`src/rtl/fibo_host_ctrl.sv`:
```
// fibo_host_ctrl: host-side controller that hands one argument at a time to an
// ap_ctrl_hs callee, waits for its completion (bounded by a cycle timeout) and
// presents the result, or a timeout error, to the host through a valid/ready
// response channel. It also counts the responses the host has accepted.
module fibo_host_ctrl #(
   parameter int DATA_W      = 32,
   parameter int TIMEOUT_CYC = 1024,
   parameter int CNT_W       = 16
) (
   input  logic              ap_clk,
   input  logic              ap_rst,
   input  logic              req_valid,
   output logic              req_ready,
   input  logic [DATA_W-1:0] req_n,
   output logic              resp_valid,
   input  logic              resp_ready,
   output logic [DATA_W-1:0] resp_data,
   output logic              resp_err,
   output logic              callee_ap_start,
   output logic [DATA_W-1:0] callee_n,
   input  logic              callee_ap_done,
   input  logic              callee_ap_ready,
   input  logic [DATA_W-1:0] callee_ap_return,
   output logic              busy,
   output logic [CNT_W-1:0]  done_count
);

   // TIMEOUT_CYC >= 2, so the last timer value always fits in this width
   localparam int TIMER_W = $clog2(TIMEOUT_CYC);
   localparam logic [TIMER_W-1:0] TIMER_LAST = TIMER_W'(TIMEOUT_CYC - 1);

   typedef enum logic [1:0] {
      IDLE  = 2'd0,
      ISSUE = 2'd1,
      WAIT  = 2'd2,
      RESP  = 2'd3
   } state_t;

   state_t             state;
   logic [TIMER_W-1:0] timer;

   // Handshake outputs are pure decodes of the state register, so no input
   // ever reaches an output combinationally.
   assign req_ready       = (state == IDLE);
   assign callee_ap_start = (state == ISSUE);
   assign resp_valid      = (state == RESP);
   assign busy            = (state != IDLE);

   // Job sequencing: accept, start the callee, wait for done or timeout, respond
   always_ff @(posedge ap_clk or posedge ap_rst) begin
      if (ap_rst) begin
         state      <= IDLE;
         timer      <= '0;
         callee_n   <= '0;
         resp_data  <= '0;
         resp_err   <= 1'b0;
         done_count <= '0;
      end else begin
         case (state)
            IDLE: begin
               if (req_valid) begin
                  callee_n <= req_n;
                  timer    <= '0;
                  state    <= ISSUE;
               end
            end
            ISSUE, WAIT: begin
               // done is checked first so a completion on the final timer
               // cycle is reported as a result, not as a timeout
               if (callee_ap_done) begin
                  resp_data <= callee_ap_return;
                  resp_err  <= 1'b0;
                  state     <= RESP;
               end else if (timer == TIMER_LAST) begin
                  resp_data <= '0;
                  resp_err  <= 1'b1;
                  state     <= RESP;
               end else begin
                  if (timer != '1) begin
                     timer <= timer + 1'b1;
                  end
                  if ((state == ISSUE) && callee_ap_ready) begin
                     state <= WAIT;
                  end
               end
            end
            RESP: begin
               // a stray callee done here is deliberately ignored
               if (resp_ready) begin
                  done_count <= done_count + 1'b1;
                  state      <= IDLE;
               end
            end
            default: state <= IDLE;
         endcase
      end
   end

endmodule

```
`config.mk`:
```
export PLATFORM = asap7
export DESIGN_NAME = fibo_host_ctrl
export DESIGN_NICKNAME = d
export VERILOG_FILES = /design/src/rtl/fibo_host_ctrl.sv
export SDC_FILE = /design/constraint.sdc
export NUM_CORES = 1
export LEC_CHECK = 0
export BUFFER_PORTS_ARGS = -buffer_cell BUFx2_ASAP7_75t_R
export CAP_MARGIN = 20
export CELL_PAD_IN_SITES_DETAIL_PLACEMENT = 0
export CELL_PAD_IN_SITES_GLOBAL_PLACEMENT = 1
export CORE_MARGIN = 0.75
export CORE_UTILIZATION = 40
export CORNER = TC
export DETAILED_ROUTE_END_ITERATION = 8
export GPL_TIMING_DRIVEN = 0
export PLACE_DENSITY = 0.91
export SLEW_MARGIN = 20
export SYNTH_ARGS = -nofsm -noshare
export SYNTH_HDL_FRONTEND = slang
export SYNTH_SLANG_ARGS = --single-unit
```
`constraint.sdc`:
```
# times in ps, capacitances in fF
create_clock -name ap_clk -period 330 [get_ports ap_clk]
set_clock_uncertainty 10 [all_clocks]
set_input_delay 33 -clock ap_clk [delete_from_list [all_inputs] [get_ports ap_clk]]
set_output_delay 33 -clock ap_clk [all_outputs]
set_load 0.5 [all_outputs]
```
==> results of run 1 <==
[final timing paths]
| kind | slack (ps) | depth (start not counted) | endpoint |
|---|---|---|---|
| min in group asynchronous | 11 | 4 | callee_n[13] |
| worst max register to register | 17 | 5 | done_count[14] |
| worst min-delay path | 6 | 4 | state[1] |
| worst min register to register | 50 | 1 | resp_err |
| worst max-delay path | 17 | 5 | done_count[14] |
| max in group asynchronous | 209 | 5 | resp_data[27] |
[stage by stage]
step / cells / setup WS (ps)
after global placement: 741 / -36.39
after CTS: 865 / 18.11
after global routing: 865 / 9.268
after detailed placement: 743 / 18.55
after floorplan: 495 / 31.25
final: 865 / 16.86
[where the power goes]
group | internal (mW) | leakage [nW] | total [mW] | switching [mW]
clock | 0.0768 | 1.90 | 0.184 | 0.108
combinational | 0.415 | 42.8 | 0.777 | 0.362
sequential | 0.528 | 16.4 | 0.590 | 0.0620
[cell type report]
class / count / area (um2) / share of cell area [%]
buffer: 23 / 2.114 / 2.339
clock buffer: 12 / 1.341 / 1.484
clock inverter: 3 / 0.2479 / 0.2743
inverter: 94 / 4.141 / 4.582
multi-input combinational: 192 / 20.85 / 23.07
sequential: 93 / 35.25 / 39.01
tap: 92 / 2.683 / 2.969
tie: 93 / 4.068 / 4.501
timing repair buffer: 263 / 19.67 / 21.77
[sequential cells by signal (all words and copies together) (netlist names)]
| register | flops |
|---|---|
| state | 2 |
| callee_n | 32 |
| timer | 10 |
| resp_err | 1 |
| resp_data | 32 |
| done_count | 16 |
[cell usage after synthesis, types with 7 or more instances]
cell type | number | area, um2
INVx1 | 94 | 4.112
OA21x2 | 32 | 3.266
NAND2x1 | 9 | 0.7873
OAI22x1 | 7 | 1.021
OR2x2 | 33 | 2.887
XNOR2x2 | 12 | 1.925
BUFx2 | 17 | 1.239
AO32x1 | 32 | 3.732
OAI21x1 | 7 | 0.8165
DFFASRHQNx1 | 93 | 35.25
OR3x1 | 9 | 0.7873
[cell usage in the layout (no fill, tap or decap), types with 2 or more instances in the layout]
cell type / instances
AND2x2: 6
AND3x1: 6
AO21x1: 4
AO32x1: 32
AOI21x1: 4
BUFx16f: 2
BUFx2: 279
BUFx4: 9
BUFx6f: 6
BUFx8: 2
DFFASRHQNx1: 93
INVx1: 93
INVx3: 3
NAND2x1: 9
NAND3x1: 2
NOR2x1: 5
OA211x2: 4
OA21x2: 32
OAI21x1: 7
OAI22x1: 7
OR2x2: 33
OR3x1: 9
OR4x1: 6
OR5x1: 6
TIEHIx1: 93
XNOR2x2: 12
[cell families (layout without fill, tap and decap cells)]
group / Yosys count / count (layout)
other: 1 / 93
flip-flops: 93 / 93
AO/OA/AOI/OAI: 93 / 93
buffers and inverters: 117 / 395
AND/OR/NAND/NOR: 86 / 86
XOR/XNOR: 13 / 13
[critical path, cell delays in order, from the launching register on]
cell         delay [ps]
DFFASRHQNx1          75
OR3x1                35
OR5x1                60
BUFx2                41
OR4x1                45
XNOR2x2              31
[metal layers]
layer,share of wire (%),GRT usage [%],wire [um],vias to the layer above
M7,0,0,0,-
M6,0,0,0,0
M5,4.6,3.540,66,2
M4,11,3.078,159,93
M3,50,19.33,715,368
M2,35,19.41,497,2755
M1,-,-,-,1956
[timing repair]
| item | in CTS | in global routing |
|---|---|---|
| endpoints found under the setup margin | 0 | 0 |
| endpoints found under the hold margin | 100 | 0 |
| hold buffers | 107 | 0 |
==> reports/qor.csv, run 1 <==
stage,metric,value,unit
worst_setup_path,CP Max Fanout,10,
clocking,Clock Sinks,93,
sta,final hold vios,0,
sta,Total Neg Setup Slack,0,ps
route,via count,5174,
yosys,compound-cell area share of the yosys netlist,17.02,%
pwr,Power Density,17170,nW/um2
final_layout,number of fill cells in the layout,790,
floorplanning,num rows,46,
yosys,Synth warnings,1,
final_layout,Ant. Diodes,0,
yosys,most used flip-flop cell after synthesis,DFFASRHQNx1,
route,post-DR vias/cell,5.982,
global_route,vias in the first global route,5105,
final_layout,share of cells above drive strength 1,50.84,%
clocking,Root Driver,BUFx4,
route,DRT Wirelength,1439,um
placed_design,Placer Congestion,0.5689,
global_route,pin count of the biggest net entering global routing,37,
yosys,largest family of logic cells by synthesized area,compound AO/OA/AOI/OAI gates,
yosys,xor-xnor portion of the synthesized cell area,3.343,%
worst_setup_path,CP endpoint kind,flip-flop,
yosys,Seq cells post-synth,93,
final_layout,Final Instance Area,90.37,um2
clocking,H-tree Lvls,3,
pwr,leakage,61.12,nW
sta,fmax,3193,MHz
worst_setup_path,critical path class,flip-flop to flip-flop,
pwr,total chip power,1.552,mW
worst_setup_path,CP startpoint,done_count[1],
global_route,first-pass GRT wire length,2347,um
sta,Tcrit/Tclk final,94.89,%
min_path,worst hold path type,input pin to flip-flop,
sta,minimum clock period,313.1,ps
sta,fin. max-slew vios,0,
yosys,Cells after Synth,403,
floorplanning,core area,154.9,um2
final_layout,Layout Utilization,58.33,%
placed_design,area post-placement,80.98,um2
final_layout,area delta synth->final,44.88,%
floorplanning,Die ar.,195.6,um2
clocking,Num CTS Buffers,9,
sta,final hold slack,6.069,ps
route,number of routed nets with antenna violations,0,
route,DRT iter0 DRCs,141,
clocking,CTS resizes,0,
floorplanning,Initial Utilization,40.26,%
global_route,Total GRT Usage,9.265,%
yosys,adder-cell share of the synthesized area,0,%
sta,Slew @ Worst Pin,117.6,ps
final_layout,Final Net Count,839,
floorplanning,die height,13.99,um
sta,RSZ-0062 raised after global routing,false,
yosys,Cell variety after synth,30,
worst_setup_path,Critical Path RT,369,ps
clocking,insertion delay to the later sink of the worst-skew pair,65,ps
clocking,Max clock buf depth,2,
pwr,peak supply drop,3647,uV
placed_design,HPWL after DPL,1040,um
route,1st-pass router iterations,4,
yosys,"area fraction in and, or, nand and nor cells after synthesis",13.07,%
yosys,Async SR Flop Fraction,100.0,%
route,# DRC,0,
clocking,CTS tree,built,
job,max-cap viol count,0,
worst_setup_path,launching point of the worst reg2reg path,done_count[1],
placed_design,I/O Buffers,154,
route,WL/cell,1.664,um
run_status,status,"complete, no violations",
clocking,post-CTS setup repair buffer count,0,
clocking,clk slew on worst S/H paths,26,ps
global_route,GRT overflow,0,
sta,number of setup violations in the final report,0,
yosys,Synth Area per Inst,0.1548,um2
worst_setup_path,startpoint class of the critical path,flip-flop,
floorplanning,I/O pin cnt,155,
yosys,"Seq/Total Area, Yosys",56.52,%
yosys,Post-Syn Area,62.37,um2
sta,Rel. slew slack,63.23,%
floorplanning,die width,13.99,um
min_path,HP Start,resp_ready,
worst_setup_path,WP data arrival,352,ps
(Power assumes the default switching activity.)
==> run 2, diff against run 1 <==
Settings changed: ABC_AREA set to 1, GPL_ROUTABILITY_DRIVEN set to 1, PLACE_DENSITY 0.91 to 0.9.
==> run 2 against run 1 <==
Effect of this change: setup slack got worse by 3.0 ps; hold slack got worse by 3.0 ps; count of clock-buffer cells in the layout rose by 1; critical path type unchanged; non-clock buffer count rose by 10; critical path depth rose by 4; largest power group unchanged; die area rose by 10%; flip-flop and latch count did not move; first-iteration DRC count fell by 16%; register-to-register slack got worse by 3 ps; power rose by 5.6%.
==> reports/qor.csv, run 2 <==
stage,metric,value,unit,change
floorplanning,die width,14.69,um,+5.0%
route,DRT Wirelength,1472,um,+2.3%
pwr,total chip power,1.640,mW,+5.6%
yosys,Synth warnings,1,,unchanged
final_layout,Final Instance Area,98.39,um2,+8.9%
yosys,Cells after Synth,502,,+25%
route,1st-pass router iterations,4,,unchanged
min_path,hold path cells,5,,+1
run_status,status,"complete, no violations",,
route,post-DR vias/cell,5.544,,-7.3%
yosys,most common cell in the netlist,INVx1,,
worst_setup_path,Worst R2R Path Depth,9,,+4
global_route,vias in the first global route,5516,,+8.1%
route,number of routed nets with antenna violations,0,,unchanged
worst_setup_path,critical path class,flip-flop to flip-flop,,
sta,number of setup violations in the final report,0,,unchanged
worst_setup_path,Critical R2R Capture,timer[0],,
yosys,Synth top area share,50.69,%,-5.8 points
yosys,Seq cells post-synth,93,,unchanged
clocking,insertion delay to the later sink of the worst-skew pair,65,ps,about the same
route,M4 WL,119,um,-25%
floorplanning,core area,170.8,um2,+10%
worst_setup_path,crit path buf inv count,2,,+1
yosys,Async SR Flop Fraction,100.0,%,unchanged
floorplanning,Die ar.,215.6,um2,+10%
clocking,CTS tree,built,,
clocking,clk slew on worst S/H paths,28,ps,+2 ps
route,WL/cell,1.504,um,-9.6%
worst_setup_path,launching point of the worst reg2reg path,timer[0],,
yosys,ranking of synthesized cells by area,"DFFASRHQNx1 51%, INVx1 8.2%, OAI21x1 7.4%",,
route,via count,5428,,+4.9%
sta,setup ws final,13.85,ps,-3.007 ps
final_layout,Ant. Diodes,0,,unchanged
final_layout,most frequent cells in the layout,"288 x BUFx2, 129 x INVx1, 93 x DFFASRHQNx1, 93 x TIEHIx1, 54 x NOR2x1",,
min_path,"Endpoint, Worst Hold",resp_data[20],,
route,DRT iter0 DRCs,118,,-16%
yosys,"Seq/Total Area, Yosys",50.69,%,-5.8 points
worst_setup_path,slowest cell on the critical path,DFFASRHQNx1,,
pwr,peak supply drop,4091,uV,+12%
placed_design,Placer Congestion,0.5619,,-1.2%
final_layout,area delta synth->final,41.47,%,
clocking,H-tree Lvls,3,,unchanged
global_route,pin count of the biggest net entering global routing,38,,+2.7%
clocking,Max clock buf depth,2,,unchanged
yosys,Post-Syn Area,69.55,um2,+12%
sta,final hold slack,3.040,ps,-3.029 ps
sta,Slew @ Worst Pin,77.77,ps,-39.88 ps
placed_design,I/O Buffers,154,,unchanged
sta,RSZ-0062 raised after global routing,false,,
yosys,Synth Area per Inst,0.1385,um2,-10%
clocking,CTS resizes,0,,unchanged
sta,fin. max-slew vios,0,,unchanged
clocking,Clock Sinks,93,,unchanged
final_layout,number of fill cells in the layout,849,,+7.5%
final_layout,"most common cell after layout, fill and taps aside",BUFx2,,
global_route,Total GRT Usage,8.554,%,-0.71 points
yosys,Synth top cells by count,"130 x INVx1, 93 x DFFASRHQNx1, 54 x NOR2x1",,
floorplanning,Initial Utilization,40.73,%,+0.47 points
floorplanning,die height,14.69,um,+5.0%
worst_setup_path,reg2reg setup slack,14,ps,-3 ps
clocking,Num CTS Buffers,9,,unchanged
min_path,worst hold path type,input pin to flip-flop,,
sta,minimum clock period,316.1,ps,+3.007 ps
final_layout,share of cells above drive strength 1,38.73,%,-12 points
route,# DRC,0,,unchanged
pwr,leakage,66.54,nW,+8.9%
route,DR WL M3,755,um,+5.6%
yosys,Cell variety after synth,27,,-10%
global_route,first-pass GRT wire length,2411,um,+2.7%
worst_setup_path,critical-path cell list,NOR2x2 > NAND2x2 > NOR2x2 > AOI21x1 > AO21x1 > BUFx6f > BUFx12f > NAND2x2 > OAI21x1,,
route,M2 Routed Length,514,um,+3.4%
sta,Rel. slew slack,75.70,%,+12 points
sta,Tcrit/Tclk final,95.80,%,+0.91 points
sta,final hold vios,0,,unchanged
worst_setup_path,CP top delay family,simple AND/OR/NAND/NOR gates,,
worst_setup_path,WP data arrival,355,ps,+3 ps
worst_setup_path,CP max stage delay,80,ps,+5 ps
worst_setup_path,CP endpoint kind,flip-flop,,
global_route,GRT overflow,0,,unchanged
clocking,Root Driver,BUFx4,,
sta,Total Neg Setup Slack,0,ps,unchanged
final_layout,top flop regs,"callee_n x32, resp_data x32, done_count x16",,
floorplanning,num rows,48,,+4.3%
min_path,HP Start,callee_ap_return[20],,
yosys,Synth area leader,DFFASRHQNx1,,
floorplanning,I/O pin cnt,155,,unchanged
placed_design,HPWL after DPL,1081,um,+3.9%
worst_setup_path,startpoint class of the critical path,flip-flop,,
placed_design,Post-Place Worst Slack,8.711,ps,-9.840 ps
job,max-cap viol count,0,,unchanged
yosys,most used flip-flop cell after synthesis,DFFASRHQNx1,,
final_layout,Final Net Count,948,,+13%
sta,fmax,3163,MHz,-0.95%
worst_setup_path,Critical Path RT,369,ps,about the same
pwr,Power Density,16660,nW/um2,-3.0%
placed_design,area post-placement,88.27,um2,+9.0%
worst_setup_path,CP Max Fanout,10,,unchanged
## run 2: changes by cell type after synthesis, sizes merged, moves of 7 or more
| cell | before | now |
|---|---|---|
| NOR2 | 5 | 59 |
| OAI21 | 7 | 44 |
| OR2 | 34 | 1 |
| INV | 94 | 130 |
| NAND2 | 9 | 28 |
| OA21 | 32 | 2 |
| OR3 | 9 | 34 |
| AO32 | 32 | 0 |
| AO21 | 4 | 41 |
| XNOR2 | 12 | 0 |
| OR4 | 7 | 0 |
| XOR2 | 1 | 13 |
## run 2: timing repair
item / 4_1_cts / 5_1_grt
setup buffers: 0 / 2
setup endpoints to repair: 0 / 5
hold buffers: 106 / 9
hold endpoints to repair: 90 / 9
## run 2: worst reg2reg max path: stages, from the launching register on
cell         delay, ps
DFFASRHQNx1         80
NOR2x2              25
NAND2x2             26
NOR2x2              22
AOI21x1             38
AO21x1              30
BUFx6f              25
BUFx12f             27
NAND2x2             10
OAI21x1              8
## run 2: kinds of logic (layout without fill, tap and decap cells)
family | count (synthesis) | in the layout | synth area share (%)
buffers and inverters | 153 | 442 | 11.40
AND/OR/NAND/NOR | 145 | 145 | 20.19
AO/OA/AOI/OAI | 97 | 97 | 14.63
flip-flops | 93 | 93 | 50.69
XOR/XNOR | 13 | 13 | 3.019
other | 1 | 93 | 0.06289
## run 2: stage by stage
step | instances | utilization (%)
final | 979 | 57.62
after global routing | 979 | 57.62
after CTS | 968 | 57.13
after detailed placement | 846 | 51.69
after global placement | 844 | 51.30
after floorplan | 594 | -
## run 2: routing by layer
metal	GRT usage, %	vias to the layer above	share of wire, %
M1	-	2163	-
M2	18.10	2870	35
M3	18.12	292	51
M4	1.887	103	8.1
M5	3.628	0	5.6
M6	0	0	0
M7	0	-	0
## run 2: how the worst max path moves through the flow
stage | start | to | slack [ps] | depth (start not counted)
2_1_floorplan | timer[0] | timer[0] | 28 | 9
3_3_place_gp | ap_rst | callee_n[22] | -43 | 2
3_5_place_dp | timer[0] | timer[0] | 9 | 9
4_1_cts | timer[0] | timer[0] | 12 | 9
5_1_grt | timer[0] | resp_data[20] | 5 | 7
6_report | timer[0] | timer[0] | 14 | 9
## run 2: where the power goes
group	internal (mW)	switching, mW
Clock	0.0726	0.107
Combinational	0.416	0.410
Sequential	0.517	0.117
## run 2: final cells by class
type                       count  area, um2  share of cell area, %
buffer                        23      2.245                  2.282
clock buffer                  13      1.312                  1.334
clock inverter                 3     0.2479                 0.2519
inverter                     130      5.715                  5.809
multi-input combinational    255      26.32                  26.75
sequential                    93      35.25                  35.83
tap                           96      2.799                  2.845
tie                           93      4.068                  4.135
timing repair buffer         273      20.43                  20.76
==> run 3, diff against run 2 <==
Settings changed: RECOVER_POWER set to 50.
==> run 3 against run 2 <==
Effect of this change: register-to-register slack about the same; hold slack lost 0.088 ps; maximum frequency is 0.16% higher; sequential power about the same; global-route usage is the same; die area stayed put; setup slack gained 0.50 ps; utilization fell by 0.30 points; count of clock-buffer cells in the layout unchanged; routed wire length fell by 0.14%; final cell count is the same; critical endpoint is now resp_data[20].
==> reports/qor.csv, run 3 (same netlist as run 2, synthesis figures left out) <==
stage,metric,value,unit,change
sta,fin. max-slew vios,0,,unchanged
worst_setup_path,Worst R2R Path Depth,7,,-2
placed_design,HPWL after DPL,1081,um,unchanged
min_path,hold path cells,5,,unchanged
worst_setup_path,startpoint class of the critical path,flip-flop,,
floorplanning,die width,14.69,um,unchanged
worst_setup_path,launching point of the worst reg2reg path,timer[0],,
global_route,GRT overflow,0,,unchanged
worst_setup_path,WP data arrival,352,ps,-3 ps
worst_setup_path,CP Max Fanout,10,,unchanged
route,1st-pass router iterations,3,,-1
final_layout,number of fill cells in the layout,854,,+0.59%
min_path,"Endpoint, Worst Hold",resp_data[20],,
final_layout,multi-input gate area in the final layout,26.32,um2,unchanged
floorplanning,num rows,48,,unchanged
route,DR top layer,M5,,
global_route,vias in the first global route,5516,,unchanged
route,# DRC,0,,unchanged
final_layout,most frequent cells in the layout,"289 x BUFx2, 130 x INVx1, 93 x DFFASRHQNx1, 93 x TIEHIx1, 54 x NOR2x1",,
job,max-cap viol count,0,,unchanged
run_status,status,"complete, no violations",,
worst_setup_path,reg2reg setup slack,14,ps,about the same
route,post-DR vias/cell,5.585,,+0.74%
clocking,CTS tree,built,,
sta,Rel. slew slack,38.67,%,-37 points
min_path,HP Start,callee_ap_return[20],,
route,M4 WL,116,um,-2.5%
final_layout,area delta synth->final,40.73,%,
final_layout,top flop regs,"callee_n x32, resp_data x32, done_count x16",,
placed_design,Placer Congestion,0.5619,,unchanged
min_path,worst hold path type,input pin to flip-flop,,
final_layout,share of cells above drive strength 1,38.62,%,-0.11 points
clocking,Max clock buf depth,2,,unchanged
sta,minimum clock period,315.6,ps,-0.5021 ps
worst_setup_path,critical path class,flip-flop to flip-flop,,
clocking,insertion delay to the later sink of the worst-skew pair,65,ps,about the same
pwr,total chip power,1.638,mW,-0.12%
route,number of routed nets with antenna violations,0,,unchanged
clocking,Num CTS Buffers,9,,unchanged
pwr,Power Density,16730,nW/um2,+0.40%
sta,fmax,3168,MHz,+0.16%
route,DR WL M3,757,um,+0.26%
worst_setup_path,Critical R2R Capture,resp_data[20],,
final_layout,Final Net Count,948,,unchanged
route,WL/cell,1.502,um,-0.14%
clocking,H-tree Lvls,3,,unchanged
worst_setup_path,CP endpoint kind,flip-flop,,
route,M2 Routed Length,512,um,-0.39%
floorplanning,Die ar.,215.6,um2,unchanged
clocking,Clock Sinks,93,,unchanged
global_route,Total GRT Usage,8.554,%,unchanged
route,via count,5468,,+0.74%
pwr,leakage,65.64,nW,-1.4%
sta,final hold vios,0,,unchanged
floorplanning,I/O pin cnt,155,,unchanged
floorplanning,core area,170.8,um2,unchanged
route,DRT Wirelength,1470,um,-0.14%
placed_design,I/O Buffers,154,,unchanged
clocking,Root Driver,BUFx4,,
final_layout,Ant. Diodes,0,,unchanged
sta,RSZ-0062 raised after global routing,false,,
final_layout,"most common cell after layout, fill and taps aside",BUFx2,,
sta,number of setup violations in the final report,0,,unchanged
sta,Tcrit/Tclk final,95.65,%,-0.15 points
sta,Total Neg Setup Slack,0,ps,unchanged
clocking,CTS resizes,0,,unchanged
sta,Slew @ Worst Pin,196.2,ps,+118.5 ps
clocking,clk slew on worst S/H paths,28,ps,about the same
sta,final hold slack,2.951,ps,-0.08826 ps
final_layout,Reg area,35.25,um2,unchanged
floorplanning,Initial Utilization,40.73,%,unchanged
floorplanning,die height,14.69,um,unchanged
global_route,first-pass GRT wire length,2411,um,unchanged
worst_setup_path,Critical Path RT,366,ps,-2 ps
global_route,pin count of the biggest net entering global routing,38,,unchanged
route,DRT iter0 DRCs,106,,-10%
pwr,peak supply drop,4098,uV,+0.18%
[run 3: area by class of cell]
cell class | count | share of cell area (%)
buffer | 23 | 2.294
clock buffer | 13 | 1.341
clock inverter | 3 | 0.2532
inverter | 130 | 5.810
multi-input combinational | 255 | 26.89
sequential | 93 | 36.02
tap | 96 | 2.860
tie | 93 | 4.156
timing repair buffer | 273 | 20.38
[run 3: worst max-delay path by stage]
stage                         from             to  slack, ps  depth (start not counted)
after floorplan           timer[0]       timer[0]         28                          9
after global placement      ap_rst   callee_n[22]        -43                          2
after detailed placement  timer[0]       timer[0]          9                          9
after CTS                 timer[0]       timer[0]         12                          9
after global routing      timer[0]  resp_data[20]          5                          7
final                     timer[0]  resp_data[20]         14                          7
[run 3: per-layer routing]
metal	GRT usage, %	vias to the layer above
M3	18.12	295
M7	0	-
M1	-	2163
M4	1.887	103
M6	0	0
M5	3.628	0
M2	18.10	2907
[run 3: report_power, final]
group          switching (mW)  total, mW  leakage [nW]  internal [mW]
clock                   0.108      0.180          1.80         0.0726
sequential              0.117      0.634          15.8          0.517
combinational           0.409      0.824          48.0          0.414
[run 3: what timing repair did]
action                                  in CTS  in global routing
endpoints found under the hold margin       90                  9
setup buffers                                0                  2
hold buffers                               106                  9
endpoints found under the setup margin       0                  5
[run 3: critical path: stages (launching register included)]
cell and delay (ps):
DFFASRHQNx1 81, NOR2x2 25, NAND2x2 26, NOR2x2 22
AOI21x1 38, NOR2x2 36, BUFx4f 37, OAI21x1 16
[run 3: metrics by stage]
step                      worst slack [ps]  cell area [um2]  utilization [%]  instances
final                                14.35            97.88            57.32        979
after global routing                 4.620            97.88            57.32        979
after CTS                            11.76            97.55            57.13        968
after detailed placement             8.711            88.27            51.69        846
after global placement              -43.43            87.60            51.30        844
after floorplan                      28.44            73.57                -        594
